### config.mk
export PLATFORM = ihp-sg13g2
export DESIGN_NAME = fetch_queue
export DESIGN_NICKNAME = d
export VERILOG_FILES = /design/src/rtl/fetch_pkg.sv /design/src/rtl/fetch_fifo.sv /design/src/rtl/fetch_queue.sv
export SDC_FILE = /design/constraint.sdc
export NUM_CORES = 1
export LEC_CHECK = 0
export ABC_AREA = 1
export BUFFER_PORTS_ARGS = -buffer_cell sg13g2_buf_2
export CAP_MARGIN = 20
export CORE_MARGIN = 20
export CORE_UTILIZATION = 59
export CTS_CLUSTER_DIAMETER = 120
export DETAILED_ROUTE_END_ITERATION = 10
export PLACE_DENSITY = 0.82
export REMOVE_ABC_BUFFERS = 1
export SLEW_MARGIN = 20
export SYNTH_ARGS = -nofsm -noshare
export SYNTH_HDL_FRONTEND = slang
export SYNTH_SLANG_ARGS = --single-unit
### constraint.sdc
create_clock -name clk -period 3.2 [get_ports clk]
set_clock_uncertainty 0.1 [all_clocks]
set_input_delay 0.48 -clock clk [delete_from_list [all_inputs] [get_ports clk]]
set_output_delay 0.48 -clock clk [all_outputs]
set_load 0.02 [all_outputs]
### src/rtl/fetch_pkg.sv
// rtl/fetch_pkg.sv - shared types and constants for the instruction prefetch stage
package fetch_pkg;

  localparam int WORD_W = 32;
  localparam logic [WORD_W-1:0] RESET_PC_DEFAULT = 32'h0000_0000;
  localparam logic [WORD_W-1:0] INSTR_NOP = 32'h0000_0000;

  typedef struct packed {
    logic [WORD_W-1:0] pc;
    logic [WORD_W-1:0] instr;
  } fetch_entry_t;

  function automatic logic [WORD_W-1:0] align_word(input logic [WORD_W-1:0] addr);
    return {addr[WORD_W-1:2], 2'b00};
  endfunction

endpackage

### src/rtl/fetch_fifo.sv
// rtl/fetch_fifo.sv - synchronous in-order FIFO with clear, simultaneous push/pop and occupancy count
module fetch_fifo
  import fetch_pkg::*;
#(
  parameter int DEPTH = 4,
  parameter int DATA_W = 2 * WORD_W,
  localparam int CNT_W = $clog2(DEPTH) + 1
) (
  input  logic              clk,
  input  logic              reset,
  input  logic              clear,
  input  logic              push,
  input  logic [DATA_W-1:0] push_data,
  input  logic              pop,
  output logic [DATA_W-1:0] head_data,
  output logic [CNT_W-1:0]  count,
  output logic              empty,
  output logic              full
);

  localparam int AW = $clog2(DEPTH);

  logic [DATA_W-1:0] mem [DEPTH];
  logic [AW-1:0]     wr_ptr;
  logic [AW-1:0]     rd_ptr;
  logic              do_push;
  logic              do_pop;

  // A push into a full FIFO is accepted only when the head leaves on the same edge.
  assign do_pop  = pop && !empty;
  assign do_push = push && (!full || do_pop);

  always_ff @(posedge clk) begin
    if (reset || clear) begin
      wr_ptr <= '0;
      rd_ptr <= '0;
      count  <= '0;
    end else begin
      if (do_push) begin
        mem[wr_ptr] <= push_data;
        wr_ptr      <= wr_ptr + 1'b1;
      end
      if (do_pop) begin
        rd_ptr <= rd_ptr + 1'b1;
      end
      count <= count + CNT_W'(do_push) - CNT_W'(do_pop);
    end
  end

  assign head_data = mem[rd_ptr];
  assign empty     = (count == '0);
  assign full      = (count == CNT_W'(DEPTH));

endmodule

### src/rtl/fetch_queue.sv
// rtl/fetch_queue.sv - sequential instruction prefetch with in-order buffering and redirect flush
module fetch_queue
  import fetch_pkg::*;
#(
  parameter int                DEPTH     = 4,
  parameter int                MAX_OUTST = 2,
  parameter logic [WORD_W-1:0] RESET_PC  = RESET_PC_DEFAULT
) (
  input  logic              clk,
  input  logic              reset,
  input  logic              redirect,
  input  logic [WORD_W-1:0] redirect_pc,
  output logic              imem_req,
  output logic [WORD_W-1:0] imem_addr,
  input  logic              imem_rvalid,
  input  logic [WORD_W-1:0] imem_rdata,
  output logic              out_valid,
  output logic [WORD_W-1:0] out_instr,
  output logic [WORD_W-1:0] out_pc,
  input  logic              out_ready,
  output logic              empty,
  output logic              full
);

  localparam int CNT_W = $clog2(DEPTH) + 1;
  localparam int OCC_W = CNT_W + 1;
  localparam logic [1:0]       MAX_OUTST_W = 2'(MAX_OUTST);
  localparam logic [OCC_W-1:0] DEPTH_W     = OCC_W'(DEPTH);

  logic [WORD_W-1:0] fetch_pc;
  logic [WORD_W-1:0] resp_pc;
  logic [1:0]        outst;
  logic [1:0]        drop;
  logic [CNT_W-1:0]  fifo_count;
  logic [OCC_W-1:0]  occupancy;
  logic              fifo_empty;
  logic              resp_valid;
  logic              resp_keep;
  logic              issue;
  logic              pop;
  fetch_entry_t      head;
  fetch_entry_t      push_entry;

  // Responses with nothing in flight are stray (e.g. left over from before a reset).
  assign resp_valid = imem_rvalid && (outst != 2'd0);
  assign resp_keep  = resp_valid && !redirect && (drop == 2'd0);

  // Every in-flight request owns a queue slot, so a kept response can never overflow.
  assign occupancy = {1'b0, fifo_count} + OCC_W'(outst);
  assign issue     = !reset && !redirect && (outst < MAX_OUTST_W) && (occupancy < DEPTH_W);
  assign pop       = out_valid && out_ready;

  always_ff @(posedge clk) begin
    if (reset) begin
      fetch_pc <= RESET_PC;
      resp_pc  <= RESET_PC;
      outst    <= 2'd0;
      drop     <= 2'd0;
    end else begin
      outst <= outst + 2'(issue) - 2'(resp_valid);
      if (redirect) begin
        fetch_pc <= align_word(redirect_pc);
        resp_pc  <= align_word(redirect_pc);
        // outst already counts earlier stale requests, so all still in flight become stale.
        drop     <= outst - 2'(resp_valid);
      end else begin
        if (issue) begin
          fetch_pc <= fetch_pc + 32'd4;
        end
        if (resp_valid) begin
          if (drop != 2'd0) begin
            drop <= drop - 2'd1;
          end else begin
            resp_pc <= resp_pc + 32'd4;
          end
        end
      end
    end
  end

  assign push_entry.pc    = resp_pc;
  assign push_entry.instr = imem_rdata;

  fetch_fifo #(
    .DEPTH  (DEPTH),
    .DATA_W ($bits(fetch_entry_t))
  ) u_fifo (
    .clk       (clk),
    .reset     (reset),
    .clear     (redirect),
    .push      (resp_keep),
    .push_data (push_entry),
    .pop       (pop),
    .head_data (head),
    .count     (fifo_count),
    .empty     (fifo_empty),
    .full      (full)
  );

  assign imem_req  = issue;
  assign imem_addr = fetch_pc;
  assign out_valid = !fifo_empty;
  assign out_instr = out_valid ? head.instr : INSTR_NOP;
  assign out_pc    = out_valid ? head.pc : '0;
  assign empty     = fifo_empty;

endmodule

-- After elaboration in Yosys (flattened, before gate mapping)
Memories as Yosys holds them, arrays and structs flattened. A register that Yosys moved wholly into a read port is not among the register bits.
Index checks and enable logic that the tools add are counted.
- register bits: 75
- bits in writable memories: 256
- input bits: 69
- output and inout port bits: 100
- logic and storage cells: 67
- memories kept: 1
- add/sub/neg operators: 11
- order comparisons: 2
- eq/ne operators: 2
- multiplexer cells: 15
- bitwise logic cells: 1
- reduce and logical (&&, ||, !) cells: 26
- memories (name ; depth ; width ; rd ports ; clocked after Yosys merged registers in ; write ports ; RTL line ; text):
    u_fifo.mem ; 4 ; 64 ; 1 ; 1 ; 1 ; fetch_fifo.sv:23 ; logic [DATA_W-1:0] mem [DEPTH];
- operators with widths (kind ; count):
    $mux 32 ; 7
    $add 32x3->32 const B ; 2
    $mux 2 ; 5
    $reduce_bool 2->1 ; 5
    $logic_and 1x1->1 ; 9
    $reduce_and 2->1 ; 3
    $add 2x1->2 const B ; 2
    $add 3x2->4 ; 1
    $logic_not 1->1 ; 4
    $lt 4x3->1 const B ; 1
    $sub 2x1->2 ; 2
    $add 3x1->3 ; 1
    $eq 3x3->1 const B ; 1
    $logic_not 3->1 ; 1
    $mux 1 ; 3
    $sub 3x1->3 ; 1
    $add 2x1->2 ; 1
    $logic_not 2->1 ; 1
    $logic_or 1x1->1 ; 2
    $lt 2x2->1 const B ; 1
    $ne 2x2->1 const B ; 1
    $reduce_or 2->1 ; 1
    $sub 2x1->2 const B ; 1
    $not 1->1 ; 1

-- Longest topological paths before layout
Gate-level depths: netlist of the first run.
- depth in word-level cells: 9
- depth in mapped cells: 15
- mapped depth without buffers: 14

-- Cells and area by module
From an unflattened synthesis of the first run, not the netlist that was laid out.
- cell total of the unflattened synthesis: 1574
- area, all modules: 29646.1 µm²
- modules (own cells, without submodules) (module ; times used ; cells each ; area an instance (µm²) ; seq. area each (µm²)):
    fetch_fifo ; 1 ; 968 ; 21881.1 ; 12982.0
    fetch_queue ; 1 ; 606 ; 7765.0 ; 3135.3

-- Worst setup path after synthesis of the first run
No wires, ideal clock.
- path kind: flip-flop to flip-flop
- from: register fetch_pc[2], in the netlist imem_addr[2]
- to: register fetch_pc[31], in the netlist imem_addr[31]
- setup time: 0.124 ns
- arrival time: 2.326 ns
- required time: 2.976 ns
- slack: 0.650 ns
- cell stages (with the launch flop): 16
- path buffers: 1
- period minus slack after synthesis: 2.550 ns
- cells stage by stage: dfrbpq_1 -> nand3_1 -> buf_4 -> nor3_2 -> nand4_1 -> nor3_2 -> nand4_1 -> nor3_2 -> nand4_1 -> nor3_2 -> nand4_1 -> nor3_2 -> nand3_1 -> nand2b_2 -> nand3_1 -> a21oi_2
- word-level cells in the longest chain between the ends: 3
- RTL lines (item ; RTL line ; text):
    from (decl) ; fetch_queue.sv:30 ; logic [WORD_W-1:0] fetch_pc;
    from (signal assigned) ; fetch_queue.sv:62 ; fetch_pc <= align_word(redirect_pc);
    from (signal assigned) ; fetch_queue.sv:68 ; fetch_pc <= fetch_pc + 32'd4;
    $add 32x3->32 ; fetch_queue.sv:68 ;
    $mux 32 ; fetch_queue.sv:67 ; if (issue) begin
    $mux 32 ; fetch_queue.sv:61 ; if (redirect) begin
No other way between the ends. The select of a mux whose other input is x is not followed.
A chain may end at the register's enable or synchronous reset.

-- Worst setup path after layout of the first run
Ends and elaborated chain as after synthesis.

==> results.cfg, run 1 <==
[outcome]
status = finished, final reports clean

[cts]
post-cts-setup-buffers = 0
path_clk_slew_ps = 30
hold_buffers = 0
cts_buffers = 50
cts-root-buf = buf_8
clk_path_buf_depth = 3
htree_levels = 3
cts_resized = 0
cts.sinks = 321
clock_latency_ps = 320
cts_tree = built

[yosys]
ys_top_cells_by_area = dfrbpq_1 (55%), o21ai_1 (10%), nand2_1 (8.1%)
synthCells = 1888
synth_top_cell_by_area = dfrbpq_1
ys_top_cells_by_count = o21ai_1 (329), dfrbpq_1 (321), nand2_1 (319)
synth_cell_types = 26
yosysTopAreaCellShare_pct = 54.8
ys_ff_latch = 321
yosys_most_used_dff = dfrbpq_1
syn_area_per_cell_um2 = 15.2
syn_area_mm2 = 0.0287
ys_warn_count = 1
synth.most_common_cell = o21ai_1
ys_seq_area_share_pct = 54.8

[power_and_ir_drop]
leakage_nw = 953
ir_worst_vdd_v = 0.00594
power_mw = 9.97
swShare_pct = 16.5
p_sw_mw = 1.64
powerDensity_mw_per_mm2 = 281
intPower_mw = 8.32
p_seq_share_pct = 58.0
p_comb_share_pct = 5.6
clockPowerShare_pct = 36.4

[sta]
layout_setup_ws_ps = 169
post-route-min-period_ps = 3030
rsz0062_at_grt = yes
finalHoldViolCount = 0
hold_ws_ps = 185
drv_fanout = 0
finalCritPeriodShare_pct = 94.7
clock.fmax_ghz = 0.330
drv_slew = 0
tightest_slew_ps = 661
max-slew-margin-rel_pct = 73.7
fin_tns_setup_ps = 0
finalSetupViolCount = 0

[critical_path]
rr_worst_depth = 16
worst-path-buf-inv = 2
worstPathArrival_ps = 3120
critical_path.top_delay_family = simple AND/OR/NAND/NOR gates
worst_setup_path_start_kind = flop
cp_slowest_stage_delay_ps = 260
crit_cells = 16
crit_top_cell = nor3_2
end_kind = flop
crit_chain = nand3_1 -> buf_4 -> nor3_2 -> nand4_1 -> nor3_2 -> nand4_1 -> buf_2 -> nor3_2 -> nand4_1 -> nor3_2 -> nand4_1 -> nor3_2 -> nand3_1 -> nand2b_2 -> nand3_1 -> a21oi_2
rr_endpoint = imem_addr[31]$_SDFFE_PP0P_
r2r_slack_ps = 170
crit_slowest_cell = nand4_1
path_max_fanout = 7
required_ps = 3290
reg2reg_from = imem_addr[2]$_SDFFE_PP0P_
crit_type = flop to flop

[final_layout]
drive_above_1_share_pct = 9.79
fin_area_mm2 = 0.0355
area_delta_synth_final_pct = 23.6
fill_cells = 2122
layout.cells.non_filler = 2502
fin_util_pct = 74.8
nets = 2564
diodes = 0

[floorplan]
dieHeight_um = 261
core_area_mm2 = 0.0475
dieArea_mm2 = 0.0679
rows = 57
start_util_pct = 60.5
io_pins = 169
tapCellCount = 0
die_x_um = 261

[min_path]
min_from = u_fifo.mem[2][5]$_DFFE_PP_
holdPathStages = 2
worstHoldEndpoint = u_fifo.mem[2][5]$_DFFE_PP_
hp-class = flop to flop

[drt]
drc = 0
detail_route.wl_per_cell_um = 23.9
via_count = 14477
drtAntennaViolNets = 0
routed_wl_mm = 59.8
drt-initial-drc-count = 881
dr.pass1.iters = 5
via_per_inst = 5.79

[run]
max_cap_viol_count = 0

[global_routing]
grt_pass1_vias = 14178
grt_max_degree = 9
grt.overflow.total = 0
antenna_found_initial = 0
grt_first_pass_wirelength_mm = 93.8
track_usage_pct = 11.3

[placed_design]
place_area_mm2 = 0.0330
place_ws_ps = 49.3
gp_congestion = 0.553
dp_hpwl_mm = 45.0
io_buffer_count = 162
dp.cells = 2436
## worst reg2reg max path, stage by stage (launching register included)
cell and delay, ps:
dfrbpq_1 250, nand3_1 110, buf_4 100, nor3_2 90
nand4_1 250, nor3_2 240, nand4_1 160, buf_2 120
nor3_2 120, nand4_1 250, nor3_2 200, nand4_1 260
nor3_2 260, nand3_1 190, nand2b_2 50, nand3_1 90
a21oi_2 70
## registers in the layout, summed over array words and instances, names as in the netlist, named ones only
signal and flops:
u_fifo.mem 248, u_fifo.rd_ptr 2, drop 2, u_fifo.wr_ptr 2, u_fifo.count 3, outst 2
resp_pc 30, imem_addr 30
## cell usage in the layout (no fill, tap or decap), types with 10 or more instances in the layout
cell type,netlist,routed
o21ai_1,329,329
dfrbpq_1,321,321
tiehi,1,321
nand2_1,319,319
a21oi_1,197,197
buf_1,134,193
inv_1,186,187
buf_2,0,172
nand2b_1,140,140
nand3_1,124,124
buf_16,0,49
nor2_1,39,39
a221oi_1,26,26
a22oi_1,16,16
nor3_1,14,14
nand4_1,12,12
nor3_2,10,10
## layout make-up
class | count | area (um^2) | share of cell area (%)
Clock buffer | 58 | 2430 | 6.86
Clock inverter | 1 | 5.44 | 0.0153
Inverter | 186 | 1010 | 2.85
Multi-Input combinational cell | 1243 | 10900 | 30.8
Sequential cell | 321 | 15700 | 44.3
Tie cell | 325 | 2360 | 6.65
Timing Repair Buffer | 368 | 3000 | 8.47
## cells by family after synthesis
family          synth area share, %
buf+inv                        7.02
flops                          54.8
simple gates                   19.2
xor+xnor                      0.303
compound gates                 18.6
other cells                  0.0506
## power by group through the flow
stage / Combinational, mW / Clock [mW] / Sequential, mW
2_1_floorplan: 0.353 / 0 / 5.81
3_3_place_gp: 0.517 / 0 / 5.81
3_5_place_dp: 0.535 / 0 / 5.82
4_1_cts: 0.544 / 3.64 / 5.78
5_1_grt: 0.625 / 3.78 / 5.79
6_report: 0.557 / 3.63 / 5.78
## worst max-delay path by stage
| stage | from | endpoint | slack [ps] |
|---|---|---|---|
| 3_3_place_gp | imem_addr[2]$_SDFFE_PP0P_ | imem_addr[31]$_SDFFE_PP0P_ | 240 |
| 3_5_place_dp | imem_addr[2]$_SDFFE_PP0P_ | imem_addr[31]$_SDFFE_PP0P_ | 50 |
| 5_1_grt | resp_pc[2]$_SDFFE_PP0P_ | resp_pc[31]$_SDFFE_PP0P_ | -70 |
| 2_1_floorplan | imem_rvalid | u_fifo.mem[0][0]$_DFFE_PP_ | -1460 |
| 6_report | imem_addr[2]$_SDFFE_PP0P_ | imem_addr[31]$_SDFFE_PP0P_ | 170 |
| 4_1_cts | imem_addr[2]$_SDFFE_PP0P_ | imem_addr[31]$_SDFFE_PP0P_ | 10 |
## layer usage
metal | wire (um) | share of wire, % | vias to the layer above | track usage, %
Metal1 | - | - | 7441 | -
Metal2 | 31900 | 53 | 6555 | 29.0
Metal3 | 25200 | 42 | 477 | 17.3
Metal4 | 2690 | 4.5 | 4 | 0.152
Metal5 | 24 | 0.040 | - | 0
Power figures use the tool's default switching activity.
==> run 2: changes to the inputs <==
--- a/config.mk
+++ b/config.mk
@@ -8,6 +8,7 @@
 export ABC_AREA = 1
 export BUFFER_PORTS_ARGS = -buffer_cell sg13g2_buf_2
 export CAP_MARGIN = 20
+export CORE_ASPECT_RATIO = 1.25
 export CORE_MARGIN = 20
 export CORE_UTILIZATION = 59
 export CTS_CLUSTER_DIAMETER = 120
==> run 2 against run 1 <==
Power barely moved. Non-clock buffer count down 3. First-iteration DRC count fell by 11%. Flip-flop and latch count stayed put. Sequential power is essentially flat. Die area is 0.16% higher. Combinational power about the same. Critical path type unchanged. Critical endpoint unchanged. Highest routed layer is now Metal4.
==> results.cfg, run 2 (synthesis gave the netlist of run 1 again) <==
[placed_design]
io_buffer_count = 162
gp_congestion = 0.552
dp.cells = 2434
dp_hpwl_mm = 44.1

[drt]
wl_metal2_mm = 31.4
drc = 0
drtAntennaViolNets = 0
routed_wl_mm = 58.6
route.metal4.wl_mm = 2.87
dr.pass1.iters = 5
drt-initial-drc-count = 787
via_per_inst = 5.77
via_count = 14414
route.metal3.wl_mm = 24.2
detail_route.wl_per_cell_um = 23.4

[global_routing]
grt_pass1_vias = 14169
grt.overflow.total = 0
grt_first_pass_wirelength_mm = 91.8
track_usage_pct = 11.1
antenna_found_initial = 0
grt_max_degree = 9

[critical_path]
worst-path-buf-inv = 3
crit_type = flop to flop
crit_slowest_cell = dfrbpq_1
path_max_fanout = 7
worstPathArrival_ps = 3010
end_kind = flop
required_ps = 3290
crit_top_cell = nor3_2
cp_slowest_stage_delay_ps = 240
crit_chain = nand3_1 -> nor3_2 -> nand4_1 -> buf_4 -> nor3_2 -> nand4_1 -> nor3_2 -> nand4_1 -> buf_1 -> nor3_2 -> nand4_1 -> buf_2 -> nor3_2 -> nand3_1 -> nand2b_2 -> nand3_1 -> a21oi_2
worst_setup_path_start_kind = flop
critical_path.top_delay_family = simple AND/OR/NAND/NOR gates

[sta]
drv_slew = 0
finalHoldViolCount = 0
max-slew-margin-rel_pct = 70.1
fin_tns_setup_ps = 0
rsz0062_at_grt = yes
finalSetupViolCount = 0
clock.fmax_ghz = 0.343
hold_ws_ps = 184
finalCritPeriodShare_pct = 91.1
post-route-min-period_ps = 2910
tightest_slew_ps = 751
drv_fanout = 0

[final_layout]
largest_reg_flops = 248
final_common_cell = o21ai_1
largest_register = u_fifo.mem
multi_input_area_mm2 = 0.0109
fill_cells = 2134
fin_util_pct = 74.6
area_delta_synth_final_pct = 23.7
final_cell_mix = o21ai_1 (329), dfrbpq_1 (321), tiehi (321)
nets = 2561
register_area_mm2 = 0.0157
diodes = 0
layout.cells.non_filler = 2499
drive_above_1_share_pct = 9.80

[power_and_ir_drop]
ir_worst_vdd_v = 0.00533
powerDensity_mw_per_mm2 = 281
power_mw = 9.97
leakage_nw = 968

[cts]
cts-root-buf = buf_8
cts_resized = 0
clock_latency_ps = 320
htree_levels = 3
path_clk_slew_ps = 30
hold_buffers = 0
cts_buffers = 50
cts_tree = built
post-cts-setup-buffers = 0
cts.sinks = 321
clk_path_buf_depth = 3

[floorplan]
core_area_mm2 = 0.0476
dieArea_mm2 = 0.0680
dieHeight_um = 287
start_util_pct = 60.3
tapCellCount = 0
io_pins = 169
die_x_um = 237
rows = 64

[run]
max_cap_viol_count = 0

[outcome]
status = finished, final reports clean

[min_path]
hp-class = flop to flop
run 2: metrics by stage:
stage	worst slack, ps	area, um^2
after detailed placement	253	33000
after CTS	180	35400
final	286	35500
after global placement	357	33000
after floorplan	-1460	30000
after global routing	-19.3	35500
run 2: worst min-delay path: stages (launching register included):
cell      delay, ps
dfrbpq_1        170
nand2_1          40
o21ai_1          40
run 2: cell type report:
cell class              count  area share (%)
clock buffers              58            6.86
tie cells                 325            6.64
inverters                 186            2.85
clock inverters             1          0.0153
multi-input cells        1243            30.8
flip-flops and latches    321            44.3
repair buffers            365            8.53
run 2: worst paths after layout:
path	from	to	slack (ps)	cells past startpoint
max reg2reg	imem_addr[2]$_SDFFE_PP0P_	imem_addr[31]$_SDFFE_PP0P_	290	17
max	imem_addr[2]$_SDFFE_PP0P_	imem_addr[31]$_SDFFE_PP0P_	290	17
min	u_fifo.mem[1][53]$_DFFE_PP_	u_fifo.mem[1][53]$_DFFE_PP_	180	2
min reg2reg	u_fifo.mem[1][53]$_DFFE_PP_	u_fifo.mem[1][53]$_DFFE_PP_	180	2
run 2: layer usage:
layer / track usage, % / up-vias / part of all wire (%)
Metal1: - / 7440 / -
Metal2: 28.5 / 6539 / 54
Metal3: 16.7 / 435 / 41
Metal4: 0.574 / 0 / 4.9
Metal5: 0 / - / 0
run 2: power by group:
group	internal, mW	total, mW	switching (mW)
clock	2.42	3.64	1.22
combinational	0.203	0.554	0.350
sequential	5.70	5.78	0.0759
==> run 3: changes to the inputs <==
--- a/config.mk
+++ b/config.mk
@@ -5,7 +5,6 @@
 export SDC_FILE = /design/constraint.sdc
 export NUM_CORES = 1
 export LEC_CHECK = 0
-export ABC_AREA = 1
 export BUFFER_PORTS_ARGS = -buffer_cell sg13g2_buf_2
 export CAP_MARGIN = 20
 export CORE_ASPECT_RATIO = 1.25
==> run 3 against run 2 <==
Routed wire length down 9.1%. Clock-buffer cell count did not move. Register-to-register slack better by 620 ps. Die area up 1.3%. Sequential power grew 0.9%. Fmax increased by 22%. Global-route usage decreased by 1.1 points. Largest cell class unchanged. Highest routed layer unchanged.
==> results.cfg, run 3 <==
[global_routing]
antenna_found_initial = 0
grt_pass1_vias = 11404
grt_max_degree = 9
track_usage_pct = 10.1
grt_first_pass_wirelength_mm = 82.5
grt.overflow.total = 0

[floorplan]
die_x_um = 239
dieHeight_um = 288
start_util_pct = 59.8
tapCellCount = 0
core_area_mm2 = 0.0487
io_pins = 169
rows = 65
dieArea_mm2 = 0.0689

[drt]
detail_route.wl_per_cell_um = 29.9
via_per_inst = 5.98
drc = 0
route.metal3.wl_mm = 23.2
dr.pass1.iters = 4
route.metal4.wl_mm = 1.44
drt-initial-drc-count = 617
drtAntennaViolNets = 0
routed_wl_mm = 53.3
wl_metal2_mm = 28.6
via_count = 10633

[cts]
hold_buffers = 0
path_clk_slew_ps = 20
clk_path_buf_depth = 3
post-cts-setup-buffers = 0
cts_resized = 0
cts-root-buf = buf_8
cts_buffers = 50
cts_tree = built
clock_latency_ps = 320
cts.sinks = 321
htree_levels = 3

[critical_path]
worst_setup_path_start_kind = flop
required_ps = 2620
worstPathArrival_ps = 1800
crit_type = flop to output pin
path_max_fanout = 7
end_kind = output pin

[yosys]
yosysTopAreaCellShare_pct = 54.0
yosys_most_used_dff = dfrbpq_1
ys_seq_area_share_pct = 54.0
synth_cell_types = 38
synth.most_common_cell = dfrbpq_1
synthCells = 1248
syn_area_mm2 = 0.0291
ys_top_cells_by_count = dfrbpq_1 (321), mux2_1 (257), buf_1 (77)
syn_area_per_cell_um2 = 23.3
ys_warn_count = 1
synth_top_cell_by_area = dfrbpq_1
ys_ff_latch = 321
ys_top_cells_by_area = dfrbpq_1 (54%), mux2_1 (16%), mux4_1 (8.1%)

[final_layout]
area_delta_synth_final_pct = 18.5
diodes = 0
largest_register = u_fifo.mem
drive_above_1_share_pct = 13.5
fill_cells = 1976
nets = 1841
largest_reg_flops = 248
final_cell_mix = dfrbpq_1 (321), tiehi (321), mux2_1 (257)
layout.cells.non_filler = 1779

[sta]
fin_tns_setup_ps = 0
finalCritPeriodShare_pct = 74.5
finalSetupViolCount = 0
rsz0062_at_grt = no
drv_slew = 0
post-route-min-period_ps = 2380
drv_fanout = 0
clock.fmax_ghz = 0.420
tightest_slew_ps = 556
max-slew-margin-rel_pct = 77.8
finalHoldViolCount = 0

[outcome]
status = finished, final reports clean

[placed_design]
dp_hpwl_mm = 40.0
gp_congestion = 0.574
io_buffer_count = 162
dp.cells = 1720

[min_path]
hp-class = flop to flop

[power_and_ir_drop]
ir_worst_vdd_v = 0.00592
leakage_nw = 1140
powerDensity_mw_per_mm2 = 289

[run]
max_cap_viol_count = 0
==> run 3: changes by cell type in the layout (fill, tap and decap cells not counted), sizes merged, moves of 75 or more <==
cell,delta
a21oi,-134
and2,+75
buf,-82
inv,-166
mux2,+257
nand2,-276
nand2b,-130
nand3,-100
o21ai,-284
==> run 3: stage by stage <==
step	area, um^2	hold slack, ps	power [mW]	setup WS, ps	utilization (%)
2_1_floorplan	29700	199	6.21	-378	-
3_3_place_gp	32100	208	6.37	694	65.9
3_5_place_dp	32100	209	6.40	665	65.9
4_1_cts	34500	208	10.0	759	70.9
5_1_grt	34500	207	10.2	639	70.9
6_report	34500	214	9.99	817	70.9
==> run 3: path summary, 6_finish.rpt <==
check	slack, ps	cells after the start	startpoint	to
setup / recovery	820	6	flop	out_instr[5]
hold reg to reg	210	1	u_fifo.mem[1][63]$_DFFE_PP_	u_fifo.mem[1][63]$_DFFE_PP_
hold / removal	210	1	u_fifo.mem[1][63]$_DFFE_PP_	u_fifo.mem[1][63]$_DFFE_PP_
setup reg to reg	910	7	outst[0]$_SDFF_PP0_	u_fifo.mem[2][5]$_DFFE_PP_
==> run 3: layer usage <==
metal / track usage [%] / part of all wire [%] / vias to the layer above
Metal1: - / - / 5521
Metal2: 25.0 / 54 / 4887
Metal3: 16.0 / 44 / 225
Metal4: 0.188 / 2.7 / 0
Metal5: 0 / 0 / -
==> run 3: critical path, cell delays in order, from the launching register on <==
cell      delay [ps]
dfrbpq_1         230
buf_1            240
buf_2            250
buf_1            280
mux4_1           290
and2_1            90
buf_2            100
==> run 3: logic make-up (layout without fill, tap and decap cells) <==
logic type      after synthesis  count (layout)  share of synthesized area (%)
buf+inv                     154             362                           6.46
compound gates              140             140                           4.69
flops                       321             321                           54.0
simple gates                275             275                           8.87
mux                         319             319                           24.1
other cells                   2             325                         0.0498
xor+xnor                     37              37                           1.84
==> run 3: report_power, final <==
part	internal, mW	switching (mW)	total [mW]
sequential	5.73	0.108	5.83
clock	2.42	1.20	3.62
combinational	0.295	0.238	0.534
total	8.44	1.55	9.99
==> run 3: cell type report <==
| class | instances | area (um^2) | share of cell area [%] |
|---|---|---|---|
| sequential | 321 | 15700 | 45.6 |
| multi-input combinational | 771 | 11500 | 33.4 |
| clock buffer | 58 | 2430 | 7.05 |
| timing repair buffer | 283 | 2370 | 6.86 |
| tie | 325 | 2360 | 6.83 |
| inverter | 20 | 111 | 0.321 |
| clock inverter | 1 | 5.44 | 0.0158 |
